`src/rtl/gpio_debounce.sv`:
```
// GPIO input conditioning: a 2-FF synchroniser and a per-bit stability filter clocked by a shared prescaled tick.
// Defining GPIO_DEBOUNCE_BYPASS_EN adds bypass_i, which passes the synchronised input straight to data_o for each selected bit.
module gpio_debounce #(
  parameter int WIDTH        = 8,
  parameter int PRESCALE     = 1,
  parameter int STABLE_TICKS = 4
) (
  input  logic             wb_clk,
  input  logic             wb_rst,
  input  logic [WIDTH-1:0] pin_i,
`ifdef GPIO_DEBOUNCE_BYPASS_EN
  input  logic [WIDTH-1:0] bypass_i,
`endif
  output logic [WIDTH-1:0] data_o,
  output logic [WIDTH-1:0] rise_o,
  output logic [WIDTH-1:0] fall_o,
  output logic             tick_o
);

  localparam int CW = $clog2(STABLE_TICKS) + 1;
  localparam int PW = (PRESCALE > 1) ? $clog2(PRESCALE) : 1;
  localparam logic [PW-1:0] PRE_LAST = PW'(PRESCALE - 1);
  localparam logic [CW-1:0] CNT_LAST = CW'(STABLE_TICKS - 1);

  logic [WIDTH-1:0] sync1_q, sync2_q;
  logic [WIDTH-1:0] data_q, data_d;
  logic [WIDTH-1:0] rise_q, rise_d;
  logic [WIDTH-1:0] fall_q, fall_d;
  logic [WIDTH-1:0] byp;
  logic [PW-1:0]    pre_q, pre_d;
  logic             tick_q, tick_d;
  logic [CW-1:0]    cnt_q [WIDTH];
  logic [CW-1:0]    cnt_d [WIDTH];

`ifdef GPIO_DEBOUNCE_BYPASS_EN
  assign byp = bypass_i;
`else
  assign byp = '0;
`endif

  // The tick is registered so it reads 0 while reset is asserted, then is high for the cycle in which pre_q == PRESCALE-1.
  always_comb begin
    pre_d  = (pre_q == PRE_LAST) ? '0 : pre_q + 1'b1;
    tick_d = (pre_d == PRE_LAST);
  end

  always_comb begin
    data_d = data_q;
    for (int i = 0; i < WIDTH; i++) begin
      cnt_d[i] = cnt_q[i];
      if (byp[i]) begin
        data_d[i] = sync2_q[i];
        cnt_d[i]  = '0;
      end else if (sync2_q[i] == data_q[i]) begin
        cnt_d[i] = '0;
      end else if (tick_q) begin
        if (cnt_q[i] >= CNT_LAST) begin
          data_d[i] = sync2_q[i];
          cnt_d[i]  = '0;
        end else begin
          cnt_d[i] = cnt_q[i] + 1'b1;
        end
      end
    end
    rise_d = data_d & ~data_q;
    fall_d = ~data_d & data_q;
  end

  always_ff @(posedge wb_clk) begin
    if (wb_rst) begin
      sync1_q <= '0;
      sync2_q <= '0;
      data_q  <= '0;
      rise_q  <= '0;
      fall_q  <= '0;
      pre_q   <= '0;
      tick_q  <= 1'b0;
      for (int i = 0; i < WIDTH; i++) cnt_q[i] <= '0;
    end else begin
      sync1_q <= pin_i;
      sync2_q <= sync1_q;
      data_q  <= data_d;
      rise_q  <= rise_d;
      fall_q  <= fall_d;
      pre_q   <= pre_d;
      tick_q  <= tick_d;
      for (int i = 0; i < WIDTH; i++) cnt_q[i] <= cnt_d[i];
    end
  end

  assign data_o = data_q;
  assign rise_o = rise_q;
  assign fall_o = fall_q;
  assign tick_o = tick_q;

endmodule

```
`config.mk`:
```
export PLATFORM = ihp-sg13g2
export DESIGN_NAME = gpio_debounce
export DESIGN_NICKNAME = d
export VERILOG_FILES = /design/src/rtl/gpio_debounce.sv
export SDC_FILE = /design/constraint.sdc
export NUM_CORES = 1
export LEC_CHECK = 0
export ABC_AREA = 1
export BUFFER_PORTS_ARGS = -buffer_cell sg13g2_buf_2
export CORE_ASPECT_RATIO = 1.2
export CORE_MARGIN = 25
export CORE_UTILIZATION = 40
export CTS_CLUSTER_SIZE = 5
export DETAILED_ROUTE_END_ITERATION = 12
export PLACE_DENSITY = 0.6
export SYNTH_ARGS = -nofsm -noshare
export SYNTH_HDL_FRONTEND = slang
export SYNTH_SLANG_ARGS = --single-unit
```
`constraint.sdc`:
```
create_clock -name wb_clk -period 1.17 [get_ports wb_clk]
set_clock_uncertainty 0.15 [all_clocks]
set_input_delay 0.117 -clock wb_clk [delete_from_list [all_inputs] [get_ports wb_clk]]
set_output_delay 0.117 -clock wb_clk [all_outputs]
set_load 0.02 [all_outputs]
```
`ihp-sg13g2_excerpts/config.mk`:
```
# From ihp-sg13g2/config.mk (excerpt)
# The design's config.mk overrides what is set with ?=.
export DONT_USE_CELLS += \
sg13g2_lgcp_1 \
sg13g2_sighold \
sg13g2_slgcp_1 \
sg13g2_dfrbp_2
export MIN_ROUTING_LAYER    ?= Metal2
export MAX_ROUTING_LAYER    ?= Metal5
```
`ihp-sg13g2_excerpts/tech.lef`:
```
# From ihp-sg13g2/lef/sg13g2_tech.lef (excerpt)
LAYER Metal2
  TYPE ROUTING ;
  DIRECTION VERTICAL ;
  PITCH 0.48 ;
  WIDTH 0.20 ;
END Metal2
LAYER Metal3
  TYPE ROUTING ;
  DIRECTION HORIZONTAL ;
  PITCH 0.42 ;
  WIDTH 0.20 ;
END Metal3
LAYER Metal4
  TYPE ROUTING ;
  DIRECTION VERTICAL ;
  PITCH 0.48 ;
  WIDTH 0.20 ;
END Metal4
LAYER Metal5
  TYPE ROUTING ;
  DIRECTION HORIZONTAL ;
  PITCH 0.42 ;
  WIDTH 0.20 ;
END Metal5
# From ihp-sg13g2/lef/sg13g2_stdcell.lef (excerpt)
SITE CoreSite
  CLASS CORE ;
  SIZE 0.48 BY 3.78 ;
END CoreSite
```
`ihp-sg13g2_excerpts/setRC.tcl`:
```
# From ihp-sg13g2/setRC.tcl (excerpt)
# Resistance in kohm and capacitance in pF, per um of wire. Final timing uses extracted values instead.
set_layer_rc -layer Metal2 -resistance 2.53519E-03 -capacitance 1.69121E-04
set_layer_rc -layer Metal3 -resistance 1.54329E-03 -capacitance 1.82832E-04
set_layer_rc -layer Metal4 -resistance 6.31424E-04 -capacitance 1.66454E-04
set_layer_rc -layer Metal5 -resistance 6.84051E-04 -capacitance 8.57431E-05
set_wire_rc -signal -resistance 2.07259E-03 -capacitance 1.73072E-04
set_wire_rc -clock -resistance 2.48603E-03 -capacitance 1.44812E-04
```
`ihp-sg13g2_excerpts/cells.lib`:
```
/* Parts of the Liberty data used for synthesis and timing (excerpt, values as in the source).
   Cells: for some kinds of gate, the type with the most instances after synthesis of run 1. It also
   covers part of the worst setup path after synthesis of run 1. Delay tables are given for some
   arcs of that path. The other tables are samples, cut to their first index points. Everything else
   is left out. */
/* ihp-sg13g2/lib/sg13g2_stdcell_typ_1p20V_25C.lib */
library (sg13g2_stdcell_typ_1p20V_25C) {
  delay_model : table_lookup;
  capacitive_load_unit (1,pf);
  leakage_power_unit : "1pW";
  time_unit : "1ns";
  voltage_unit : "1V";
  nom_temperature : 25;
  nom_voltage : 1.2;
  operating_conditions (sg13g2_stdcell_typ_1p20V_25C) {
    process : 1;
    temperature : 25;
    voltage : 1.2;
  }
  power_lut_template (POWER_7x7ds1) {
    variable_1 : input_transition_time;
    variable_2 : total_output_net_capacitance;
  }
  lu_table_template (TIMING_DELAY_7x7ds1) {
    variable_1 : input_net_transition;
    variable_2 : total_output_net_capacitance;
  }
  power_lut_template (passive_POWER_7x1ds1) {
    variable_1 : input_transition_time;
  }
  cell (sg13g2_dfrbpq_1) {
    area : 48.9888;
    cell_leakage_power : 510.516;
    pin (Q) {
      direction : "output";
      function : "IQ";
      max_capacitance : 0.3;
      timing () {
        related_pin : "CLK";
        timing_sense : non_unate;
        timing_type : rising_edge;
        cell_rise (TIMING_DELAY_7x7ds1) {
          index_1 ("0.0186, 0.0966, 0.174, 0.3294, 0.6408, 1.263, 2.5074");
          index_2 ("0.001, 0.0234, 0.039, 0.0648, 0.108, 0.18, 0.3");
          values ( \
            "0.156312, 0.221556, 0.264872, 0.336742, 0.456284, 0.655461, 0.98727", \
            "0.193883, 0.259702, 0.303134, 0.374646, 0.494267, 0.693571, 1.02603", \
            "0.219552, 0.28525, 0.328671, 0.400172, 0.519756, 0.718981, 1.05283", \
            "0.258003, 0.323679, 0.367198, 0.438686, 0.558207, 0.75734, 1.0894", \
            "0.313349, 0.378983, 0.422406, 0.494019, 0.613563, 0.812697, 1.14462", \
            "0.389671, 0.455303, 0.498808, 0.570266, 0.689911, 0.889149, 1.22102", \
            "0.492522, 0.55849, 0.601935, 0.673454, 0.793027, 0.992345, 1.32417" \
          );
        }
      }
    }
    pin (CLK) {
      direction : "input";
      capacitance : 0.00276968;
      internal_power () {
        rise_power (passive_POWER_7x1ds1) {
          index_1 ("0.0186, 0.0966");
          values ( \
            "0.0110468, 0.0106605" \
          );
        }
      }
    }
    pin (D) {
      direction : "input";
      capacitance : 0.00141962;
    }
    pin (RESET_B) {
      direction : "input";
      capacitance : 0.00508666;
    }
    ff (IQ,IQN) {
      clear : "RESET_B'";
      clocked_on : "CLK";
      next_state : "D";
    }
  }
  cell (sg13g2_nand2_1) {
    area : 7.2576;
    cell_leakage_power : 81.2456;
    pin (Y) {
      direction : "output";
      function : "!(A*B)";
      max_capacitance : 0.3;
      timing () {
        related_pin : "A";
        timing_sense : negative_unate;
        timing_type : combinational;
        cell_fall (TIMING_DELAY_7x7ds1) {
          index_1 ("0.0186, 0.0966, 0.174, 0.3294, 0.6408, 1.263, 2.5074");
          index_2 ("0.001, 0.0234, 0.039, 0.0648, 0.108, 0.18, 0.3");
          values ( \
            "0.0301493, 0.124142, 0.187883, 0.29313, 0.469409, 0.762919, 1.25192", \
            "0.0529312, 0.165599, 0.230177, 0.335584, 0.511926, 0.805905, 1.2946", \
            "0.0657727, 0.201198, 0.27019, 0.377409, 0.55381, 0.84744, 1.33675", \
            "0.083334, 0.257155, 0.338092, 0.455491, 0.636576, 0.930417, 1.41947", \
            "0.108238, 0.339725, 0.442995, 0.58445, 0.789091, 1.09727, 1.58804", \
            "0.142924, 0.458353, 0.594399, 0.778627, 1.03151, 1.38982, 1.91688", \
            "0.191579, 0.617376, 0.80621, 1.05328, 1.38733, 1.84044, 2.47157" \
          );
        }
      }
    }
    pin (A) {
      direction : "input";
      capacitance : 0.00288593;
    }
    pin (B) {
      direction : "input";
      capacitance : 0.00297812;
    }
  }
  cell (sg13g2_nor2_1) {
    area : 7.2576;
    cell_leakage_power : 82.9235;
    pin (Y) {
      direction : "output";
      function : "!(A+B)";
      max_capacitance : 0.3;
      internal_power () {
        related_pin : "B";
        rise_power (POWER_7x7ds1) {
          index_1 ("0.0186, 0.0966, 0.174");
          index_2 ("0.001, 0.0234");
          values ( \
            "0.00214703, 0.00254861", \
            "0.00206685, 0.00230515", \
            "0.00221496, 0.00228389" \
          );
        }
      }
    }
    pin (A) {
      direction : "input";
      capacitance : 0.00304068;
    }
    pin (B) {
      direction : "input";
      capacitance : 0.00291906;
    }
  }
}
```
======== After elaboration in Yosys (flattened, before gate mapping) ========
Memories as Yosys holds them, arrays and structs flattened.
Index checks and enable logic that the tools add are counted.
storage, ports and cells
  bits in registers ....................... 42
  memory bits (writable) .................. 24
  output and inout port bits .............. 25
  memories kept ........................... 1
cells by class
  add/sub/neg operators ................... 9
  $lt $le $gt $ge ......................... 8
  equality and inequality tests ........... 8
  multiplexer cells ....................... 60
  bitwise operators ....................... 13
memories
  name   depth  width  rd ports  clocked after Yosys merged registers in  wr ports  RTL line  RTL
  cnt_q  8      3      8         0                                        8         32        logic [CW-1:0] cnt_q [WIDTH];
operators with widths
  cell                                                               count
  2-to-1 mux 3 bit                                                   32
  2-to-1 mux 1 bit                                                   28
  adder 3 x 1 -> 3 bit, second input constant                        8
  greater-or-equal comparator 3 x 2 -> 1 bit, second input constant  8
  AND 8 bit                                                          2
  NOT 8 bit                                                          2
  equality test 1 bit                                                8
  OR 1 bit                                                           8
  adder 1 bit, second input constant                                 1
  NOT 1 bit                                                          1

======== Longest topological paths before layout ========
Gate-level depths: netlist of run 1.
An unclocked memory read counts as a cell.
  word-level depth ........................ 7
  depth in mapped cells ................... 6
  mapped depth without buffers ............ 4

======== Worst setup path after synthesis of run 1 ========
Ideal clock, no wire load.
  kind .................................... flip-flop to flip-flop
  start ................................... register tick_q, in the netlist tick_o
  end ..................................... register data_q[6], in the netlist data_o[6]
  setup time .............................. 0.119 ns
  arrival ................................. 0.676 ns
  data required time ...................... 0.901 ns
  path slack .............................. 0.225 ns
  cell stages (with the launch flop) ...... 7
  buffers on the path ..................... 2
  period minus slack after synthesis ...... 0.945 ns
  cell sequence ........................... dfrbpq_1 -> buf_16 -> buf_16 -> nand3_1 -> nand2_1 -> nand2_1 -> nor2b_2
between the ends
  longest elaborated chain between the ends .. 2
RTL lines
  element                 RTL line  RTL
  start, declared         31        logic tick_q, tick_d;
  start signal, assigned  86        tick_q <= tick_d;
  2-to-1 mux 1 bit        56        end else if (tick_q) begin
  2-to-1 mux 1 bit        54        end else if (sync2_q[i] == data_q[i]) begin
  end signal, assigned    82        data_q <= data_d;
  end, declared           26        logic [WIDTH-1:0] data_q, data_d;
Every way passes these cells.
A chain may end at the register's enable or synchronous reset.

======== Worst setup path after layout of run 1 ========
  start ................................... input wb_rst
  end ..................................... register sync1_q[7]
RTL lines
  element               RTL line  RTL
  start, declared       9         input logic wb_rst,
  end signal, assigned  80        sync1_q <= pin_i;
  end, declared         25        logic [WIDTH-1:0] sync1_q, sync2_q;
No word-level cell between the ends.

======== Use of the excerpt's cells after synthesis of run 1 ========
cells by type
  library cell      count  area (µm²)
  dfrbpq_1          57     2,792.4
  nor2_1            28     203.2
  nand2_1           26     188.7
  other types (18)  109    1,170.3
  all cells         220    4,354.6

======== Slew, load and delay along the worst setup path after synthesis of run 1 ========
Ideal clock, no wire load.
start of the path
  kind .................................... flip-flop to flip-flop
  launch clock arrival .................... 0.0000 ns
arc by arc
  library cell  timing arc  edges       input transition (ns)  load (pF)  arc delay (ns)
  dfrbpq_1      CLK->Q      rise->rise  0.0000                 0.0373     0.2511
  buf_16        A->X        rise->rise  0.1589                 0.0408     0.1214
  buf_16        A->X        rise->rise  0.0307                 0.0294     0.0674
  nand3_1       A->Y        rise->fall  0.0219                 0.0083     0.0897
  nand2_1       A->Y        fall->rise  0.0961                 0.0029     0.0509
  nand2_1       A->Y        rise->fall  0.0385                 0.0055     0.0559
  nor2b_2       A->Y        fall->rise  0.0468                 0.0014     0.0394
at the end point
  arrival ................................. 0.6760 ns
  data required time ...................... 0.9012 ns
  path slack .............................. 0.2251 ns

==> flow_summary.json, run 1 <==
{
  "grt_first_pass_wirelength_um": 10100,
  "critical_path_class": "input port to register",
  "setup_violations": 0,
  "rsz0062_at_grt": "false",
  "rr_startpoint": "tick_o$_SDFF_PP0_",
  "grt_start_max_net_pins": 17,
  "r2r.worst_path.cells": 5,
  "cts_tree": "done",
  "worst_pin_slew_ns": 0.2170,
  "cpPeakStageDelay_ns": 0.37,
  "top_layer": "Metal4",
  "grt_pass1_vias": 1693,
  "netlist_area_mm2": 0.004355,
  "layout_commonest_cell": "tiehi",
  "dieWidth_um": 145.2,
  "path_cells": "dlygate4sd3_1, buf_2, buf_1, nor2b_1, dlygate4sd3_1",
  "drive_gt1_share_pct": 16.48,
  "hold_path.class": "register to register",
  "drt_wl_total_um": 6241,
  "initial_core_util_pct": 42.01,
  "wl_metal4_um": 15,
  "max_slew_margin_pct": 91.35,
  "slowest_stage": "dlygate4sd3_1",
  "crit_required_ns": 1.23,
  "syn_inst": 220,
  "vias": 1621,
  "crit_buf_inv": 4,
  "timing.final.crit_period_ns": 1.099,
  "crit_path_start_kind": "input port",
  "clock-sinks": 57,
  "synth_seq_cells": 57,
  "firstDrtPassIters": 4,
  "synth.distinct_cells": 21,
  "drv_fanout": 1,
  "combPwrFrac_pct": 3.0,
  "final_cell_mix": "tiehi, dfrbpq_1, buf_2",
  "grt.overflow.total": 0,
  "total_power_uw": 4412,
  "area_delta_synth_final_pct": 29.33,
  "slew_viol_final": 0,
  "htree_levels": 4,
  "p_sw_share_pct": 14.36,
  "run_status": "finished, violations left",
  "synth_warnings": 1,
  "clk_pin_slew_ns": 0.03,
  "rows": 29,
  "core-area_mm2": 0.01037,
  "min_path_cells": 1,
  "pre_cts_slack_ns": 0.1451,
  "syn_area_per_cell_um2": 19.79,
  "arrival_ns": 1.16,
  "p_int_uw": 3778,
  "final.setup.tns_ns": 0,
  "clk_latency_ns": 0.33,
  "leakagePower_uw": 0.3270,
  "worst_ir_drop_vdd_mv": 7.032,
  "num_io_pins": 35,
  "ys_top_cells_by_area": "dfrbpq_1, nor2b_1, nor2_1, nand2_1, nor4_1",
  "clock_tree.root_cell": "buf_4",
  "fill_cells": 580,
  "cts.path.max_buffers": 2,
  "tap_cells": 0,
  "setup_slack_ns": 0.07113,
  "final_nets": 357,
  "drt-wirelength-per-cell_um": 17.73,
  "portBuffers": 34,
  "r2r_end": "cnt_q[0][7]$_SDFFE_PP0P_",
  "fmax_mhz": 910.0,
  "hold_viol": 0,
  "die_area_mm2": 0.02386,
  "gp_congestion": 0.4665,
  "yosys.area.top_type": "dfrbpq_1",
  "dp_hpwl_um": 4735,
  "violations": "fanout limit",
  "fp.dieH_um": 164.3,
  "drv_cap": 0,
  "fin_crit_sh_pct": 93.92,
  "drc": 0,
  "cp_common_cell": "dlygate4sd3_1",
  "synth_top_area_share_pct": 64.12,
  "path_max_fanout": 7,
  "power_density_mw_per_mm2": 783.4,
  "critPathCaptureType": "register",
  "reg2reg_slack_ns": 0.15,
  "worstHoldStart": "sync1_q[5]$_SDFF_PP0_",
  "worstHoldEndpoint": "sync2_q[5]$_SDFF_PP0_",
  "drtIter0Drc": 54,
  "drt-metal2-wl_um": 3714,
  "p_switching_uw": 633.5,
  "critical-path-top-delay-family": "buffers and inverters",
  "track_usage_pct": 4.037,
  "clock_power_share_pct": 36.2,
  "antenna_left": 0,
  "via_per_inst": 4.605,
  "antenna_found_initial": 0,
  "wl_metal3_um": 2512,
  "seq_area_frac_synth_pct": 64.13,
  "numCtsBuffers": 17,
  "seq_power_share_pct": 60.8,
  "antennaDiodeCount": 0
}
[cell usage after synthesis, drive strengths merged]
cell type and n:
a21oi 2, o21ai 8, nand2b 2, nand4 8, dfrbpq 57, nand3 8, tiehi 1, nor2 28
nor4 16, nor2b 24, xnor2 8, inv 17, buf 9, xor2 6, nand2 26
[layout make-up]
class	instances	area, um2	share of cell area, %
flip-flops and latches	57	2794	49.61
multi-input cells	136	1259	22.36
clock inverters	7	38.10	0.6765
clock buffers	17	391.9	6.959
inverters	17	94.35	1.675
repair buffers	61	640.5	11.37
tie cells	57	413.7	7.345
[metal layers]
metal / vias to the layer above / GRT usage, %
Metal2: 641 / 10.61
Metal1: 976 / -
Metal5: - / 0
Metal4: 0 / 0
Metal3: 4 / 6.115
[power groups by stage]
stage | combinational [uW] | sequential, uW | clock, uW
floorplan | 96.1 | 2700 | 0
global route | 152 | 2680 | 1740
detailed placement | 104 | 2700 | 0
CTS | 129 | 2680 | 1650
global placement | 103 | 2700 | 0
finish | 134 | 2680 | 1600
[kinds of logic (layout without fill, tap and decap cells)]
| kind of cell | Yosys count | after routing | share of synthesized area (%) |
|---|---|---|---|
| AOI/OAI and AO/OA | 10 | 10 | 2.083 |
| xor gates and xnor gates | 14 | 14 | 4.667 |
| buffers and inverters | 26 | 102 | 6.792 |
| DFF | 57 | 57 | 64.13 |
| other | 1 | 57 | 0.1667 |
| and+or+nand+nor | 112 | 112 | 22.17 |
[worst max-delay path by stage]
stage	from	end	cells past startpoint
2_1_floorplan	tick_o$_SDFF_PP0_	data_o[6]$_SDFF_PP0_	6
3_3_place_gp	tick_o$_SDFF_PP0_	cnt_q[0][7]$_SDFFE_PP0P_	5
3_5_place_dp	tick_o$_SDFF_PP0_	cnt_q[0][7]$_SDFFE_PP0P_	5
4_1_cts	tick_o$_SDFF_PP0_	tick_o	3
5_1_grt	tick_o$_SDFF_PP0_	tick_o	3
6_report	wb_rst	sync1_q[7]$_SDFF_PP0_	5
[per-stage QoR]
| step | cell area (um2) | hold slack [ns] | std cells | util, % |
|---|---|---|---|---|
| 2_1_floorplan | 4761 | 0.05713 | 276 | - |
| 3_3_place_gp | 4988 | 0.09844 | 317 | 48.12 |
| 3_5_place_dp | 4988 | 0.1014 | 317 | 48.12 |
| 4_1_cts | 5616 | 0.1093 | 352 | 54.17 |
| 5_1_grt | 5632 | 0.1182 | 352 | 54.33 |
| 6_report | 5632 | 0.1093 | 352 | 54.33 |
[state kept, by name (all words and copies together) (netlist names)]
register	cells
cnt_q	16
sync2_q	8
fall_o	8
tick_o	1
rise_o	8
data_o	8
sync1_q	8
[timing repair]
action	CTS	global route
setup endpoints to repair	1	1
setup buffers	0	0
gates resized for setup	4	2
pin swaps	0	0
hold buffers	11	0
gates cloned	0	0
endpoints found under the hold margin	27	0
No activity file was read; power rests on OpenSTA's default activity.
==> run 2, diff against run 1 <==
--- a/config.mk
+++ b/config.mk
@@ -13,5 +13,5 @@
 export CTS_CLUSTER_SIZE = 5
 export DETAILED_ROUTE_END_ITERATION = 12
-export PLACE_DENSITY = 0.6
+export PLACE_DENSITY = 0.63
 export SYNTH_ARGS = -nofsm -noshare
 export SYNTH_HDL_FRONTEND = slang
==> constraint.sdc (replaced) <==
create_clock -name wb_clk -period 0.9 [get_ports wb_clk]
set_clock_uncertainty 0.15 [all_clocks]
set_input_delay 0.045 -clock wb_clk [delete_from_list [all_inputs] [get_ports wb_clk]]
set_output_delay 0.045 -clock wb_clk [all_outputs]
set_load 0.02 [all_outputs]
==> flow_summary.json, run 2 (synthesis results as in run 1) <==
{
  "run_status": "finished, violations left",
  "violations": "fanout limit, setup timing",
  "cts_tree": "done",
  "total_power_uw": 5810,
  "drv_cap": 0,
  "grt_start_max_net_pins": 17,
  "clock-sinks": 57,
  "drt-wirelength-per-cell_um": 18.05,
  "setup_violations": 27,
  "num_io_pins": 35,
  "critPathCaptureType": "register",
  "largest_register_ffs": 16,
  "drc": 0,
  "multi_input_area_mm2": 0.001368,
  "antenna_left": 0,
  "via_per_inst": 4.649,
  "power_density_mw_per_mm2": 944.6,
  "critical-path-top-delay-family": "buffers and inverters",
  "drt_wl_total_um": 6642,
  "dieWidth_um": 145.2,
  "crit_path_start_kind": "register",
  "tap_cells": 0,
  "leakagePower_uw": 0.3033,
  "path_max_fanout": 3,
  "drtIter0Drc": 111,
  "portBuffers": 34,
  "max_slew_margin_pct": 92.40,
  "top_register": "cnt_q",
  "cts.path.max_buffers": 2,
  "rsz0062_at_grt": "true",
  "slowest_stage": "dfrbpq_2",
  "place_area_mm2": 0.005031,
  "cpPeakStageDelay_ns": 0.21,
  "firstDrtPassIters": 4,
  "final_nets": 373,
  "clk_pin_slew_ns": 0.03,
  "arrival_ns": 1.01,
  "rows": 29,
  "drive_gt1_share_pct": 23.37,
  "layout_commonest_cell": "tiehi",
  "crit_buf_inv": 3,
  "slew_viol_final": 0,
  "cp_common_cell": "buf_8",
  "fin_crit_sh_pct": 108.2,
  "fill_cells": 552,
  "initial_core_util_pct": 42.01,
  "vias": 1711,
  "clk_latency_ns": 0.33,
  "antennaDiodeCount": 0,
  "grt.overflow.total": 0,
  "area_delta_synth_final_pct": 41.25,
  "grt_pass1_vias": 1772,
  "numCtsBuffers": 17,
  "final_cell_mix": "tiehi, dfrbpq_1, buf_2",
  "worst_pin_slew_ns": 0.1907,
  "hold_viol": 0,
  "core-area_mm2": 0.01037,
  "fp.dieH_um": 164.3,
  "fmax_mhz": 1027,
  "drv_fanout": 1,
  "seqCellArea_mm2": 0.002805,
  "antenna_found_initial": 0,
  "critical_path_class": "register to register",
  "crit_required_ns": 0.94,
  "track_usage_pct": 4.187,
  "hold_path.class": "input port to register",
  "path_cells": "buf_8, buf_8, nand3_1, buf_1, nor4_2",
  "grt_first_pass_wirelength_um": 10680,
  "timing.final.crit_period_ns": 0.9738,
  "final_cells": 368,
  "gp_congestion": 0.4803,
  "final_cell_area_mm2": 0.006151,
  "die_area_mm2": 0.02386,
  "clock_tree.root_cell": "buf_4",
  "htree_levels": 4,
  "dp_hpwl_um": 4633,
  "worst_ir_drop_vdd_mv": 7.803,
  "dp_cells": 319,
  "setup_slack_ns": -0.07380
}
run 2: cell types whose count changed in the layout (fill, tap and decap cells not counted):
cell	change
nor4_1	-9
dlygate4sd2_1	+1
nand2_1	-3
nand2_2	+3
buf_4	+1
buf_2	-4
dlygate4sd3_1	+7
dfrbpq_2	+6
dfrbpq_1	-6
buf_8	+13
nor4_2	+9
buf_1	-2
run 2: power breakdown:
part	internal, uW	total (uW)	switching (uW)
clock network	1360	2090	735
logic	127	229	102
registers	3470	3490	16.0
total	4960	5810	853
run 2: timing repair:
action,4_1_cts,5_1_grt
setup buffers,6,2
hold endpoints to repair,38,7
hold buffers,20,1
setup endpoints to repair,23,41
pin swaps,5,7
resized for setup,20,20
run 2: per-layer routing:
| layer | vias up | global-route usage, % | wire (um) |
|---|---|---|---|
| Metal5 | - | 0 | 0 |
| Metal4 | 0 | 0 | 16 |
| Metal3 | 6 | 6.028 | 2604 |
| Metal2 | 706 | 11.43 | 4021 |
| Metal1 | 999 | - | - |
run 2: stage by stage:
| step | util, % | hold slack, ns | TNS, ns | setup slack [ns] |
|---|---|---|---|---|
| CTS | 57.71 | -0.2257 | -1.115 | -0.07480 |
| global placement | 48.54 | 0.04889 | -0.01086 | -0.005660 |
| finish | 59.34 | 0.08797 | -0.9489 | -0.07380 |
| floorplan | - | -0.01487 | 0 | 0.01719 |
| global route | 59.34 | 0.06075 | -2.797 | -0.1461 |
| detailed placement | 48.54 | 0.04944 | -0.3531 | -0.03634 |
run 2: layout make-up:
class / instances / area share [%]
Clock buffer: 17 / 6.372
Clock inverter: 7 / 0.6195
Inverter: 17 / 1.534
Multi-Input combinational cell: 136 / 22.24
Sequential cell: 57 / 45.60
Tie cell: 57 / 6.726
Timing Repair Buffer: 77 / 16.90
run 2: final timing paths:
| kind | from | endpoint | slack, ns | cells past startpoint |
|---|---|---|---|---|
| setup / recovery | tick_o$_SDFF_PP0_ | fall_o[1]$_SDFF_PP0_ | -0.07 | 5 |
| hold / removal | wb_rst | data_o[5]$_SDFFE_PP0P_ | 0.09 | 5 |
| setup reg to reg | tick_o$_SDFF_PP0_ | fall_o[1]$_SDFF_PP0_ | -0.07 | 5 |
| hold reg to reg | sync1_q[0]$_SDFF_PP0_ | sync2_q[0]$_SDFF_PP0_ | 0.11 | 1 |
run 2: tightest hold or removal path, stage by stage:
cell and delay (ns):
buf_2 0.10, inv_2 0.04, dlygate4sd2_1 0.26, nand2_1 0.06, nor2b_1 0.03
==> run 3, diff against run 2 <==
- SKIP_LAST_GASP: unset -> 1
==> flow_summary.json, run 3 (synthesis results as in run 1) <==
{
  "crit_buf_inv": 3,
  "clock_tree.root_cell": "buf_4",
  "cp_common_cell": "buf_8",
  "fmax_mhz": 1027,
  "portBuffers": 34,
  "worst_pin_slew_ns": 0.1897,
  "final_nets": 373,
  "setup_violations": 29,
  "crit_required_ns": 0.94,
  "layout_commonest_cell": "tiehi",
  "cts.path.max_buffers": 2,
  "gp_congestion": 0.4803,
  "slowest_stage": "dfrbpq_2",
  "hold_viol": 0,
  "htree_levels": 4,
  "initial_core_util_pct": 42.01,
  "drive_gt1_share_pct": 22.83,
  "vias": 1721,
  "worst_ir_drop_vdd_mv": 7.582,
  "critical-path-top-delay-family": "buffers and inverters",
  "arrival_ns": 1.01,
  "wl_metal4_um": 50,
  "final_cell_mix": "tiehi, dfrbpq_1, buf_2",
  "violations": "fanout limit, setup timing",
  "reg2reg_slack_ns": -0.07,
  "grt.overflow.total": 0,
  "dieWidth_um": 145.2,
  "run_status": "finished, violations left",
  "grt_pass1_vias": 1766,
  "via_per_inst": 4.677,
  "top_layer": "Metal4",
  "cpPeakStageDelay_ns": 0.21,
  "drc": 0,
  "cts_tree": "done",
  "top_register": "cnt_q",
  "slew_viol_final": 0,
  "rows": 29,
  "leakagePower_uw": 0.3042,
  "clk_pin_slew_ns": 0.03,
  "tap_cells": 0,
  "rsz0062_at_grt": "true",
  "fin_crit_sh_pct": 108.2,
  "final_cell_area_mm2": 0.006104,
  "place_area_mm2": 0.005031,
  "worstHoldStart": "wb_rst",
  "setup_slack_ns": -0.07402,
  "drt_wl_total_um": 6641,
  "track_usage_pct": 4.183,
  "drtIter0Drc": 92,
  "dp_hpwl_um": 4633,
  "rr_startpoint": "tick_o$_SDFF_PP0_",
  "core-area_mm2": 0.01037,
  "wl_metal3_um": 2595,
  "clk_latency_ns": 0.33,
  "firstDrtPassIters": 4,
  "path_max_fanout": 3,
  "r2r_end": "fall_o[1]$_SDFF_PP0_",
  "die_area_mm2": 0.02386,
  "drt-metal2-wl_um": 3995,
  "num_io_pins": 35,
  "max_slew_margin_pct": 92.44,
  "cp-endpoint": "fall_o[1]$_SDFF_PP0_",
  "area_delta_synth_final_pct": 40.17,
  "crit_path_start_kind": "register",
  "timing.final.crit_period_ns": 0.9740,
  "antenna_left": 0,
  "clock-sinks": 57,
  "grt_start_max_net_pins": 17,
  "numCtsBuffers": 17,
  "fp.dieH_um": 164.3,
  "drt-wirelength-per-cell_um": 18.05,
  "final.setup.tns_ns": -1.054,
  "critical_path_class": "register to register",
  "path_cells": "buf_8, buf_8, nand3_1, buf_1, nor4_2",
  "startpoint": "tick_o$_SDFF_PP0_",
  "largest_register_ffs": 16,
  "critPathCaptureType": "register",
  "grt_first_pass_wirelength_um": 10670,
  "drv_cap": 0,
  "worst-path-stages": 5,
  "hold_path.class": "input port to register",
  "power_density_mw_per_mm2": 950.6,
  "drv_fanout": 1,
  "antenna_found_initial": 0,
  "r2r.worst_path.cells": 5,
  "antennaDiodeCount": 0
}
==> run 3: worst min-delay path by stage <==
stage	end	slack, ns	cells after the start
finish	data_o[5]$_SDFFE_PP0P_	0.09	5
CTS	rise_o[7]$_SDFF_PP0_	-0.23	2
global route	sync1_q[5]$_SDFF_PP0_	0.06	3
detailed placement	sync1_q[3]$_SDFF_PP0_	0.05	2
global placement	sync1_q[5]$_SDFF_PP0_	0.05	2
floorplan	sync1_q[0]$_SDFF_PP0_	-0.01	1
==> run 3: timing repair <==
| action | CTS | global route |
|---|---|---|
| pin swaps | 4 | 8 |
| gates resized for setup | 19 | 16 |
| endpoints found under the setup margin | 23 | 41 |
| endpoints found under the hold margin | 38 | 7 |
| setup buffers | 6 | 2 |
| hold buffers | 20 | 1 |
==> run 3: tightest hold or removal path, cell delays in order <==
cell           delay [ns]
buf_2                0.10
inv_2                0.04
dlygate4sd2_1        0.26
nand2_1              0.06
nor2b_1              0.03
==> run 3: cell type report <==
type                            instances  area [um2]
Clock buffer                           17       391.9
Clock inverter                          7       38.10
Fill cell                             559        4262
Inverter                               17       94.35
Multi-Input combinational cell        136        1368
Sequential cell                        57        2801
Tie cell                               57       413.7
Timing Repair Buffer                   77       996.1
==> run 3: layer usage <==
metal | vias up | GRT usage, %
Metal1 | 1001 | -
Metal2 | 707 | 11.43
Metal3 | 13 | 6.013
Metal4 | 0 | 0
Metal5 | - | 0
==> run 3: per-stage QoR <==
| stage | hold WS (ns) | util, % | setup WS, ns | std cells | total power (uW) |
|---|---|---|---|---|---|
| 2_1_floorplan | -0.01487 | - | 0.01719 | 276 | 3639 |
| 3_3_place_gp | 0.04889 | 48.54 | -0.005660 | 319 | 3657 |
| 3_5_place_dp | 0.04944 | 48.54 | -0.03634 | 319 | 3659 |
| 4_1_cts | -0.2257 | 57.68 | -0.07480 | 368 | 5842 |
| 5_1_grt | 0.06075 | 58.88 | -0.1461 | 368 | 6003 |
| 6_report | 0.09001 | 58.88 | -0.07402 | 368 | 5802 |
==> run 3: report_power, final <==
part	switching [uW]	internal, uW	total [uW]
clock	731	1360	2090
sequential	15.9	3470	3490
combinational	101	124	225
total	848	4950	5800
